--- config.mk ---
export PLATFORM = ihp-sg13g2
export DESIGN_NAME = speech_sequencer
export DESIGN_NICKNAME = d
export VERILOG_FILES = /design/src/rtl/speech_sequencer.sv
export SDC_FILE = /design/constraint.sdc
export NUM_CORES = 1
export LEC_CHECK = 0
export ABC_CLOCK_PERIOD_IN_PS = 1300
export BUFFER_PORTS_ARGS = -buffer_cell sg13g2_buf_2
export CAP_MARGIN = 40
export CORE_MARGIN = 22
export CORE_UTILIZATION = 59
export CTS_BUF_LIST = sg13g2_buf_8
export CTS_CLUSTER_DIAMETER = 100
export DETAILED_ROUTE_END_ITERATION = 10
export MAX_ROUTING_LAYER = Metal4
export PLACE_DENSITY = 0.95
export SYNTH_ARGS = -nofsm -noshare
export SYNTH_HDL_FRONTEND = slang
export SYNTH_SLANG_ARGS = --single-unit
--- constraint.sdc ---
create_clock -name clk -period 1.3 [get_ports clk]
set_input_delay 0.26 -clock clk [delete_from_list [all_inputs] [get_ports clk]]
set_output_delay 0.26 -clock clk [all_outputs]
set_load 0.01 [all_outputs]
--- src/rtl/speech_sequencer.sv ---
// Utterance sequencer: latches mood/action/stage on start and streams speech-ROM
// addresses over valid/ready, with an optional gap between words and LFSR babble at stage 0.
//
// state | meaning
// IDLE  | waiting for start, outputs quiet
// PLAN  | one cycle to size the utterance from the latched stage
// EMIT  | presenting a word address, waiting for addr_ready
// GAP   | addr_valid low for GAP_CYCLES cycles between words
module speech_sequencer #(
  parameter int ADDR_WIDTH   = 13,
  parameter int STATE_WIDTH  = 8,
  parameter int ACTION_WIDTH = 8,
  parameter int STAGE_BITS   = 2,
  parameter int MOOD_BITS    = 2,
  parameter int MAX_WORDS    = 4,
  parameter int GAP_CYCLES   = 2,
  parameter int BABBLE_BASE  = 4096,
  parameter int BABBLE_BITS  = 4
) (
  input  logic                    clk,
  input  logic                    nrst,
  input  logic [STATE_WIDTH-1:0]  emotional_state,
  input  logic [ACTION_WIDTH-1:0] action,
  input  logic [STAGE_BITS-1:0]   development_stage,
  input  logic                    start,
  input  logic                    addr_ready,
  output logic [ADDR_WIDTH-1:0]   address,
  output logic                    addr_valid,
  output logic                    last,
  output logic                    busy
);

  localparam int IDX_BITS = $clog2(MAX_WORDS);
  localparam int CNT_BITS = IDX_BITS + 1;
  localparam int PLAN_W   = MOOD_BITS + ACTION_WIDTH + IDX_BITS;
  localparam int GAP_BITS = (GAP_CYCLES > 1) ? $clog2(GAP_CYCLES) : 1;

  typedef enum logic [1:0] {IDLE, PLAN, EMIT, GAP} state_t;

  state_t                  state, state_nxt;
  logic [MOOD_BITS-1:0]    mood_q;
  logic [ACTION_WIDTH-1:0] action_q;
  logic [STAGE_BITS-1:0]   stage_q;
  logic [CNT_BITS-1:0]     word_count;
  logic [IDX_BITS-1:0]     word_idx;
  logic [GAP_BITS-1:0]     gap_cnt;
  logic [7:0]              lfsr;

  logic                    handshake;
  logic                    is_last;
  logic                    babble;
  logic [CNT_BITS-1:0]     plan_count;
  logic [PLAN_W-1:0]       plan_addr;
  logic [ADDR_WIDTH-1:0]   babble_addr;
  logic                    unused_es;

  assign unused_es   = ^emotional_state[STATE_WIDTH-MOOD_BITS-1:0];
  assign babble      = (stage_q == '0);
  assign handshake   = (state == EMIT) && addr_ready;
  assign is_last     = ({1'b0, word_idx} == word_count - CNT_BITS'(1));
  assign plan_addr   = {mood_q, action_q, word_idx};
  assign babble_addr = ADDR_WIDTH'(BABBLE_BASE) + ADDR_WIDTH'(lfsr[BABBLE_BITS-1:0]);

  // Babble utterances are always two words; planned ones grow with maturity.
  always_comb begin
    plan_count = CNT_BITS'(MAX_WORDS);
    if (stage_q == '0) begin
      plan_count = CNT_BITS'(2);
    end else if (32'(stage_q) + 32'd1 < 32'(MAX_WORDS)) begin
      plan_count = CNT_BITS'(32'(stage_q) + 32'd1);
    end
  end

  always_ff @(posedge clk) begin
    if (!nrst) begin
      state <= IDLE;
    end else begin
      state <= state_nxt;
    end
  end

  always_comb begin
    state_nxt = state;
    case (state)
      IDLE: if (start) state_nxt = PLAN;
      PLAN: state_nxt = EMIT;
      EMIT: begin
        if (handshake) begin
          if (is_last) begin
            state_nxt = IDLE;
          end else if (GAP_CYCLES > 0) begin
            state_nxt = GAP;
          end
        end
      end
      GAP: if (gap_cnt == '0) state_nxt = EMIT;
      default: state_nxt = IDLE;
    endcase
  end

  always_ff @(posedge clk) begin
    if (!nrst) begin
      mood_q     <= '0;
      action_q   <= '0;
      stage_q    <= '0;
      word_count <= '0;
      word_idx   <= '0;
      gap_cnt    <= '0;
      lfsr       <= 8'hA5;
    end else begin
      if (state == IDLE && start) begin
        mood_q   <= emotional_state[STATE_WIDTH-1 -: MOOD_BITS];
        action_q <= action;
        stage_q  <= development_stage;
      end
      if (state == PLAN) begin
        word_count <= plan_count;
        word_idx   <= '0;
      end
      if (handshake && !is_last) begin
        word_idx <= word_idx + IDX_BITS'(1);
        if (GAP_CYCLES > 0) begin
          gap_cnt <= GAP_BITS'(GAP_CYCLES - 1);
        end
      end
      if (state == GAP && gap_cnt != '0) begin
        gap_cnt <= gap_cnt - GAP_BITS'(1);
      end
      // The babble source only moves when a babble word is consumed, so it carries over utterances.
      if (handshake && babble) begin
        lfsr <= {lfsr[6:0], lfsr[7] ^ lfsr[5] ^ lfsr[4] ^ lfsr[3]};
      end
    end
  end

  always_comb begin
    address    = '0;
    addr_valid = 1'b0;
    last       = 1'b0;
    busy       = (state != IDLE);
    if (state == EMIT) begin
      addr_valid = 1'b1;
      last       = is_last;
      address    = babble ? babble_addr : ADDR_WIDTH'(plan_addr);
    end
  end

endmodule
### Word-level counts from Yosys, hierarchy flattened

Index checks and enable logic that the tools add are counted.
W data, S select, Z words.

| word-level totals | value |
|---|---|
| output and inout bits | 16 |
| input bits | 22 |
| register bits after elaboration | 28 |

| operators by class | value |
|---|---|
| reduce and logical (&&, ||, !) cells | 12 |
| add/subtract/negate cells | 5 |
| bitwise operators | 3 |
| $lt $le $gt $ge | 1 |
| mux-type cells | 15 |
| equal/unequal tests | 7 |

Operators by type and width:

| operator | number |
|---|---|
| $lt A32 B3 Y1 const B | 1 |
| $mux W13 | 2 |
| $add A13 B4 Y13 const A | 1 |
| $mux W2 | 6 |
| $pmux W2 S4 | 1 |
| $mux W3 | 2 |
| $ne A2 B2 Y1 const B | 3 |
| $reduce_bool A2 Y1 | 3 |
| $logic_and A1 B1 Y1 | 5 |
| $eq A2 B2 Y1 const B | 2 |
| $logic_not A2 Y1 | 2 |
| $mux W1 | 4 |
| $add A2 B1 Y3 const B | 1 |
| $eq A2 B3 Y1 | 1 |
| $reduce_and A3 Y1 | 1 |
| $sub A3 B1 Y3 const B | 1 |
| $xor A1 B1 Y1 | 3 |
| $add A2 B1 Y2 const B | 1 |
| $eq A2 B1 Y1 const B | 1 |
| $logic_not A1 Y1 | 1 |
| $sub A1 B1 Y1 const B | 1 |

### Longest topological paths before layout

Gate-level depths: netlist of the first run.

| logic depth | value |
|---|---|
| word-level depth | 6 |
| depth in mapped cells | 6 |
| depth with buffers taken out | 4 |

### Least setup slack after synthesis of the first run

No wires, ideal clock.

| path | value |
|---|---|
| path type | register to output |
| start point | register word_idx[1] |
| end point | output port last |
| buffers on the path | 0 |
| setup slack | 0.298 ns |
| data arrival time | 0.742 ns |
| cell stages (with the launch flop) | 5 |
| data required time | 1.040 ns |
| path through | dfrbpq_1 > nor2b_1 > a22oi_1 > o21ai_1 > and2_1 |

| between the ends | value |
|---|---|
| word-level cells in the longest chain between the ends | 2 |

Ends and longest elaborated chain:

| item | RTL line | RTL |
|---|---|---|
| start: declaration | 45 | `logic [IDX_BITS-1:0] word_idx;` |
| start signal: assignment | 121 | `word_idx <= word_idx + IDX_BITS'(1);` |
| $eq A2 B3 Y1 | 60 | `assign is_last = ({1'b0, word_idx} == word_count - CNT_BITS'(1));` |
| $mux W1 | 141 | `if (state == EMIT) begin` |
| end: declaration | 29 | `output logic last,` |

No other way between the ends.

### Worst setup path after layout of the first run

| path | value |
|---|---|
| start point | register word_count[1] |
| end point | output port last |

| between the ends | value |
|---|---|
| word-level cells in the longest chain between the ends | 3 |

Ends and longest elaborated chain:

| item | RTL line | RTL |
|---|---|---|
| start: declaration | 44 | `logic [CNT_BITS-1:0] word_count;` |
| start signal: assignment | 117 | `word_count <= plan_count;` |
| $sub A3 B1 Y3 | 60 |  |
| $eq A2 B3 Y1 | 60 |  |
| $mux W1 | 141 |  |

No other way between the ends.

==> summary.txt, run 1 <==
Relative slew margins = 89.0%
Worst-Margin Slew = 0.276 ns
CP required = 1.04 ns
FF-to-FF setup slack = 0.18 ns
Area Overhead vs Synth = 22.4%
Routed Antenna Nets = 0
total core area = 0.00432 mm2
CP top delay family = simple AND/OR/NAND/NOR gates
Hold Fails Final Rpt = 0
initial antenna violation count = 0
cts bufs inserted = 5
Hold Path End = gap_cnt
max-slew violation count = 0
post-DP HPWL = 3980 um
Gate Count Post-Synth = 161
setup bufs post-CTS = 0
H-Tree Level Count = 2
vias in the first global route = 1301
Tmin final = 1.24 ns
Tcrit/Tclk final = 95.3%
Worst Hold Class = flip-flop to flip-flop
Post-Syn Area = 0.00269 mm2
Power Dens Cells = 582 mW/mm2
Top-Level Pins = 38
CTS clk-pin slew, worst paths = 0.03 ns
WHS Path Cells = 2
first-pass GRT wire length = 8370 um
max incr delay on CP = 0.22 ns
GRT Residual Overflow = 0
TritonCTS clock tree = built
Routability Congestion = 0.601
Die X = 112 um
post-synth cell types = 30
initial DRC count = 92
post-synthesis sequential area ratio = 51.0%
syn avg cell area = 16.7 um2
worst setup path category = flip-flop to output pin
post-DR vias/cell = 5.61
hold wc startpoint = gap_cnt
RR Endpoint = lfsr[5]
Layout Cell Area excl Fill = 0.00329 mm2
crit path capture type = output pin
Starting Density = 62.3%
DR vias = 1263
clock buffer depth = 2
Clock Latency Late Sink = 0.14 ns
Wirelength per Cell = 23.0 um
setup ws final = 0.0613 ns
# rows = 17
Tap Cells = 0
Peak VDD IR = 5.11 mV
die height = 112 um
1st-pass router iterations = 4
status = finished, final reports clean
layout cell share with drive strength beyond 1 = 20.4%
crit path launch type = flip-flop
clock sink count = 28
# diodes = 0
crit path cell chain = nor2b_2 > a22oi_1 > o21ai_1 > and2_1 > buf_2
max cap viols = 0
largest net degree at the start of global routing = 9
arrival time at the worst endpoint = 0.98 ns
Port Buf Inserts = 31
worst path bufs/invs = 1
crit path max fanout = 4
die area = 0.0124 mm2
Post-CTS Hold Buffers = 0
total power = 0.00191 W
Worst R2R Start = state[1]
Root Driver = buf_8
Post-Route Skew = 0.000885 ns
layout net count = 249
Placed Area = 0.00316 mm2
Pleak = 85.8 nW
commonest non-fill, non-tap cell in the layout = buf_2
Yosys Warn Count = 1
drt total wl = 5170 um
FMAX = 807 MHz
#FFs+latches synth = 28
worst reg2reg path depth = 4
CP max stage cell = dfrbpq_1
Tot GR Track Use = 8.38%
dpl ws = 0.172 ns
# DRC = 0
final setup fails = 0
max-fanout violation count = 0
commonest cells after routing, fill and taps aside = buf_2 (31), tiehi (28), dfrbpq_1 (27), nand2_1 (24), and2_1 (22)
==> logic make-up (layout without fill, tap and decap cells) <==
family                 Yosys count  count (layout)  share of synthesized area (%)
XOR/XNOR                         3               3                           1.62
multiplexers                    12              12                           8.10
flip-flops                      28              28                           51.0
AND/OR/NAND/NOR                 85              85                           28.1
AO/OA/AOI/OAI                   21              21                           7.62
other                            1              28                          0.270
buffers and inverters           11              48                           3.24
==> area by class of cell <==
| cell class | instances | area (um2) |
|---|---|---|
| Inverter | 5 | 27.2 |
| Fill cell | 179 | 1030 |
| Tie cell | 28 | 203 |
| Clock buffer | 5 | 118 |
| Multi-Input combinational cell | 121 | 1230 |
| Timing Repair Buffer | 38 | 339 |
| Sequential cell | 28 | 1370 |
==> worst max path at each step <==
stage	startpoint	end	slack (ns)	depth (start not counted)
floorplan	word_idx[1]	last	0.30	4
global route	word_count[1]	last	-0.008	5
CTS	word_idx[1]	last	0.001	5
detailed placement	word_idx[1]	last	0.17	5
finish	word_count[1]	last	0.06	5
global placement	word_idx[1]	last	0.21	5
==> timing repair <==
action                                  4_1_cts  5_1_grt
resized for setup                             0        3
hold endpoints to repair                      0        0
endpoints found under the setup margin        0        1
==> synthesized netlist by cell type (all sizes together) <==
library cell / instances / share of area [%]
a22oi: 1 / 0.40
nor3: 3 / 1.0
and3: 1 / 0.47
mux2: 12 / 8.1
or2: 3 / 1.1
or4: 2 / 1.1
inv: 5 / 1.0
o21ai: 6 / 2.0
buf: 6 / 2.2
nor2b: 6 / 2.0
nand3b: 2 / 0.94
xnor2: 2 / 1.1
a21oi: 11 / 3.7
nand2: 25 / 6.9
nor2: 8 / 2.6
nand2b: 5 / 1.9
a21o: 2 / 0.94
dfrbpq: 28 / 51
a221oi: 1 / 0.54
tiehi: 1 / 0.27
xor2: 1 / 0.54
and2: 22 / 7.4
nand3: 7 / 2.4
nor4: 1 / 0.40
==> worst reg2reg max path: stages, from the launching register on <==
cell      delay (ns)
dfrbpq_1        0.27
nand3b_1        0.30
or2_1           0.25
nand2_1         0.07
nand3_1         0.09
==> metrics by stage <==
stage / utilization (%) / std cells / hold WS (ns) / setup TNS [ns]
final: 76.2 / 225 / 0.289 / 0
after global routing: 76.2 / 225 / 0.333 / -0.00839
after CTS: 76.0 / 225 / 0.291 / 0
after detailed placement: 73.3 / 220 / 0.283 / 0
after global placement: 73.3 / 220 / 0.281 / 0
after floorplan: - / 188 / 0.265 / 0
==> state kept, by name (all words and copies together) (netlist names) <==
signal,count
action_q,8
gap_cnt,1
lfsr,8
mood_q,2
stage_q,2
state,2
word_count,3
word_idx,2
==> per-layer routing <==
metal   vias to the layer above  GRT usage (%)  wire length [um]
Metal1                      661              -                 -
Metal2                      541           16.8              2980
Metal3                       61           8.17              1940
Metal4                        0          0.233               253
Metal5                        -              -                 0
==> power breakdown <==
group          total, W  internal, W  switching [W]
Sequential      0.00124      0.00121      0.0000274
Combinational  0.000198    0.0000977       0.000101
Clock          0.000474     0.000284       0.000190
No activity file was read; power rests on OpenSTA's default activity.
==> run 2, diff against run 1 <==
==> constraint.sdc (replaced) <==
create_clock -name clk -period 1.3 [get_ports clk]
set_input_delay 0.13 -clock clk [delete_from_list [all_inputs] [get_ports clk]]
set_output_delay 0.13 -clock clk [all_outputs]
set_load 0.01 [all_outputs]
==> summary.txt, run 2 (synthesis gave the netlist of run 1 again) <==
largest net degree at the start of global routing = 9 (unchanged)
initial DRC count = 63 (-32%)
clock sink count = 28 (unchanged)
commonest non-fill, non-tap cell in the layout = buf_2
Tot GR Track Use = 7.74% (-0.64 points)
commonest cells after routing, fill and taps aside = buf_2 (31), dfrbpq_1 (28), tiehi (28), nand2_1 (24), and2_1 (22)
cts bufs inserted = 5 (unchanged)
Power Dens Cells = 582 mW/mm2 (about the same)
TritonCTS clock tree = built
clock buffer depth = 2 (unchanged)
first-pass GRT wire length = 7540 um (-10%)
die area = 0.0124 mm2 (unchanged)
Peak VDD IR = 4.35 mV (-15%)
Pleak = 83.1 nW (-3.1%)
fillers = 196 (+9.5%)
CTS clk-pin slew, worst paths = 0.03 ns (about the same)
Tcrit/Tclk final = 88.1% (-7.2 points)
drt total wl = 4680 um (-9.6%)
Worst-Margin Slew = 0.247 ns (-0.0297 ns)
Routability Congestion = 0.600 (-0.12%)
crit path capture type = output pin
H-Tree Level Count = 2 (unchanged)
worst setup path category = flip-flop to output pin
FMAX = 873 MHz (+8.1%)
total core area = 0.00432 mm2 (unchanged)
Largest regs = action_q: 8 flops, lfsr: 8 flops, word_count: 3 flops
Top-Level Pins = 38 (unchanged)
max-fanout violation count = 0 (unchanged)
die height = 112 um (unchanged)
final setup fails = 0 (unchanged)
# diodes = 0 (unchanged)
Wirelength per Cell = 20.9 um (-9.1%)
Routed Antenna Nets = 0 (unchanged)
Tmin final = 1.15 ns (-0.0932 ns)
# rows = 17 (unchanged)
vias in the first global route = 1234 (-5.1%)
Relative slew margins = 90.2% (+1.2 points)
Post-CTS Hold Buffers = 0 (unchanged)
max cap viols = 0 (unchanged)
GRT Residual Overflow = 0 (unchanged)
Post-Route Skew = 0.00224 ns (+0.00135 ns)
post-DR vias/cell = 5.20 (-7.3%)
Clock Latency Late Sink = 0.14 ns (about the same)
Port Buf Inserts = 31 (unchanged)
Area Overhead vs Synth = 21.8%
1st-pass router iterations = 4 (unchanged)
max-slew violation count = 0 (unchanged)
arrival time at the worst endpoint = 1.02 ns (+0.04 ns)
layout net count = 248 (-0.40%)
Tap Cells = 0 (unchanged)
Root Driver = buf_8
total power = 0.00191 W (-0.45%)
status = finished, final reports clean
unrepaired setup endpoints after global routing = no
layout cell share with drive strength beyond 1 = 19.2% (-1.2 points)
Die X = 112 um (unchanged)
Starting Density = 62.3% (unchanged)
initial antenna violation count = 0 (unchanged)
# DRC = 0 (unchanged)
Worst Hold Class = input port to flip-flop
Hold Fails Final Rpt = 0 (unchanged)
crit path launch type = flip-flop
CP required = 1.17 ns (+0.13 ns)
TNS Setup = 0 ns (unchanged)
post-DP HPWL = 3640 um (-8.5%)
DR vias = 1165 (-7.8%)
crit path max fanout = 6 (+2)
-- run 2: cell count changes in the layout (fill, tap and decap cells not counted) --
cell and delta:
buf_1 -1, nor2b_1 +2, dfrbpq_2 -1, nor2b_2 -2
dfrbpq_1 +1
-- run 2: final timing paths --
kind | slack (ns) | endpoint | cells after the start | from
max reg2reg | 0.20 | lfsr[4] | 4 | state[1]
min reg2reg | 0.30 | gap_cnt | 2 | gap_cnt
min | 0.19 | gap_cnt | 3 | nrst
max | 0.15 | last | 5 | word_idx[1]
-- run 2: where the power goes --
group          switching [W]  internal [W]  total [W]
Clock               0.000190      0.000284   0.000474
Combinational      0.0000961     0.0000960   0.000192
Sequential         0.0000251       0.00121    0.00124
Total               0.000311       0.00159    0.00191
-- run 2: final cells by class --
| cell class | instances | area (um2) | share of cell area (%) |
|---|---|---|---|
| Clock buffer | 5 | 118 | 3.60 |
| Inverter | 5 | 27.2 | 0.831 |
| Multi-Input combinational cell | 121 | 1220 | 37.3 |
| Sequential cell | 28 | 1370 | 41.9 |
| Tie cell | 28 | 203 | 6.20 |
| Timing Repair Buffer | 37 | 332 | 10.1 |
-- run 2: per-stage QoR --
stage / utilization (%) / hold WS (ns) / cell area (um2) / cells / setup WS [ns]
final: 75.8 / 0.193 / 3270 / 224 / 0.154
after global routing: 75.8 / 0.190 / 3270 / 224 / 0.0478
after CTS: 75.7 / 0.184 / 3270 / 223 / 0.0599
after detailed placement: 72.9 / 0.291 / 3150 / 218 / 0.217
after global placement: 72.9 / 0.278 / 3150 / 218 / 0.244
after floorplan: - / 0.265 / 2880 / 188 / 0.409
-- run 2: worst max-delay path, cell delays in order, from the launching register on --
cell and delay, ns:
dfrbpq_1 0.23, nor2b_1 0.17, a22oi_1 0.13, o21ai_1 0.15, and2_1 0.11, buf_2 0.08
-- run 2: repair_timing --
| action | in CTS | in global routing |
|---|---|---|
| setup buffers | 0 | 1 |
| gates resized for setup | 0 | 0 |
| setup endpoints to repair | 0 | 1 |
-- run 2: per-layer routing --
layer	global-route usage, %	vias to the layer above	wire length (um)
Metal5	-	-	0
Metal4	0	0	93
Metal2	14.8	491	2730
Metal3	8.22	18	1860
Metal1	-	656	-
==> run 3, diff against run 2 <==
==> config.mk (replaced) <==
export PLATFORM = ihp-sg13g2
export DESIGN_NAME = speech_sequencer
export DESIGN_NICKNAME = d
export VERILOG_FILES = /design/src/rtl/speech_sequencer.sv
export SDC_FILE = /design/constraint.sdc
export NUM_CORES = 1
export LEC_CHECK = 0
export ABC_CLOCK_PERIOD_IN_PS = 1200
export BUFFER_PORTS_ARGS = -buffer_cell sg13g2_buf_2
export CAP_MARGIN = 40
export CORE_MARGIN = 22
export CORE_UTILIZATION = 55
export CTS_BUF_LIST = sg13g2_buf_8
export CTS_CLUSTER_DIAMETER = 100
export DETAILED_ROUTE_END_ITERATION = 10
export MAX_ROUTING_LAYER = Metal4
export PLACE_DENSITY = 0.9
export SYNTH_ARGS = -nofsm -noshare
export SYNTH_HDL_FRONTEND = slang
export SYNTH_SLANG_ARGS = --single-unit
==> constraint.sdc (replaced) <==
create_clock -name clk -period 1.2 [get_ports clk]
set_input_delay 0.12 -clock clk [delete_from_list [all_inputs] [get_ports clk]]
set_output_delay 0.12 -clock clk [all_outputs]
set_load 0.01 [all_outputs]
==> summary.txt, run 3 (synthesis gave the netlist of run 1 again) <==
# DRC = 0 (unchanged)
post-DR vias/cell = 5.24 (+0.73%)
Die X = 114 um (+2.2%)
DR WL Metal4 = 96 um (+3.2%)
crit path capture type = output pin
CP top delay family = compound AO/OA/AOI/OAI gates
Power Dens Cells = 627 mW/mm2 (+7.8%)
Largest regs = action_q: 8 flops, lfsr: 8 flops, word_count: 3 flops
GRT Residual Overflow = 0 (unchanged)
FMAX = 909 MHz
Top-Level Pins = 38 (unchanged)
grt Metal2 use = 15.5% (+0.65 points)
CTS clk-pin slew, worst paths = 0.03 ns (about the same)
Metal2 WL = 2870 um (+5.1%)
Hold Fails Final Rpt = 0 (unchanged)
max-fanout violation count = 0 (unchanged)
crit path launch type = flip-flop
Metal3 WL = 1850 um (-0.65%)
arrival time at the worst endpoint = 0.98 ns (-0.04 ns)
Post-CTS Hold Buffers = 0 (unchanged)
Pleak = 106 nW (+27%)
Clock Latency Late Sink = 0.14 ns (about the same)
max incr delay on CP = 0.22 ns (about the same)
commonest cells after routing, fill and taps aside = buf_2 (32), tiehi (28), dfrbpq_1 (26), nand2_1 (24), and2_1 (22)
TNS Setup = 0 ns (unchanged)
commonest non-fill, non-tap cell in the layout = buf_2
Starting Density = 56.8% (-5.5 points)
drt total wl = 4810 um (+2.8%)
crit path max fanout = 6 (unchanged)
final setup fails = 0 (unchanged)
Finished Core Util = 69.9% (-5.9 points)
TritonCTS clock tree = built
GR Util Metal3 = 7.58% (-0.64 points)
DR vias = 1184 (+1.6%)
Tot GR Track Use = 7.68% (-0.063 points)
Tcrit/Tclk final = 91.7%
max cap viols = 0 (unchanged)
initial DRC count = 59 (-6.3%)
Worst Hold Class = input port to flip-flop
fillers = 238 (+21%)
Wirelength per Cell = 21.3 um (+1.9%)
total core area = 0.00474 mm2 (+9.7%)
post-DP HPWL = 3710 um (+2.0%)
1st-pass router iterations = 4 (unchanged)
Routability Congestion = 0.600 (about the same)
layout cell share with drive strength beyond 1 = 21.2% (+2.0 points)
# rows = 18 (+1)
Peak VDD IR = 5.58 mV (+28%)
Root Driver = buf_8
H-Tree Level Count = 2 (unchanged)
initial antenna violation count = 0 (unchanged)
Port Buf Inserts = 31 (unchanged)
cts bufs inserted = 5 (unchanged)
layout net count = 250 (+0.81%)
largest net degree at the start of global routing = 9 (unchanged)
max-slew violation count = 0 (unchanged)
CP required = 1.08 ns (-0.09 ns)
Routed Antenna Nets = 0 (unchanged)
Metal4 Usage GRT = 0% (unchanged)
clock buffer depth = 2 (unchanged)
worst path bufs/invs = 1 (unchanged)
CP max stage cell = dfrbpq_2
Area Overhead vs Synth = 23.1%
status = finished, final reports clean
first-pass GRT wire length = 7680 um (+1.8%)
busiest layer in global routing = Metal2
Tmin final = 1.10 ns
unrepaired setup endpoints after global routing = no
Tap Cells = 0 (unchanged)
Worst-Margin Slew = 0.245 ns (-0.00211 ns)
Relative slew margins = 90.2% (about the same)
clock sink count = 28 (unchanged)
die height = 114 um (+2.2%)
Post-Route Skew = 0.00266 ns (+0.000419 ns)
vias in the first global route = 1233 (-0.081%)
die area = 0.0130 mm2 (+4.4%)
worst setup path category = flip-flop to output pin
# diodes = 0 (unchanged)
crit path cell chain = nor2b_2 > a22oi_1 > o21ai_1 > and2_1 > buf_2
[run 3: worst paths after layout]
check / startpoint / to / slack, ns / cells past startpoint
max: word_idx[1] / last / 0.1 / 5
min: nrst / state[1] / 0.18 / 3
max reg2reg: state[1] / lfsr[2] / 0.14 / 4
min reg2reg: gap_cnt / gap_cnt / 0.29 / 2
[run 3: cell type report]
| class | count | area (um2) | share of cell area, % |
|---|---|---|---|
| Sequential cell | 28 | 1380 | 41.5 |
| Inverter | 5 | 27.2 | 0.822 |
| Tie cell | 28 | 203 | 6.14 |
| Timing Repair Buffer | 39 | 357 | 10.8 |
| Clock buffer | 5 | 118 | 3.56 |
| Multi-Input combinational cell | 121 | 1230 | 37.2 |
[run 3: repair_timing]
item / 4_1_cts / 5_1_grt
gates cloned: 0 / 0
setup buffers: 1 / 1
pin swaps: 1 / 3
resized for setup: 0 / 4
setup endpoints to repair: 1 / 7
[run 3: power breakdown]
group / total (W) / internal (W) / switching (W)
logic: 0.000212 / 0.000106 / 0.000105
registers: 0.00134 / 0.00132 / 0.0000281
clock network: 0.000521 / 0.000308 / 0.000214
[run 3: metal layers]
| metal | vias to the layer above | share of wire (%) |
|---|---|---|
| Metal4 | 0 | 2.0 |
| Metal1 | 657 | - |
| Metal3 | 17 | 38 |
| Metal5 | - | 0 |
| Metal2 | 510 | 60 |
[run 3: through the flow]
| stage | area, um2 | worst slack [ns] | cells | power, W | hold WS [ns] |
|---|---|---|---|---|---|
| floorplan | 2880 | 0.309 | 188 | 0.00150 | 0.265 |
| global placement | 3150 | 0.162 | 219 | 0.00155 | 0.279 |
| detailed placement | 3150 | 0.140 | 219 | 0.00156 | 0.282 |
| CTS | 3280 | 0.0261 | 225 | 0.00208 | 0.176 |
| global route | 3310 | 0.0246 | 226 | 0.00214 | 0.180 |
| finish | 3310 | 0.100 | 226 | 0.00208 | 0.177 |
[run 3: worst register-to-register path, stage delays in order (launching register included)]
cell and delay [ns]:
dfrbpq_1 0.26, nand3b_1 0.27, or2_1 0.25, nand2_1 0.07
nand3_1 0.08
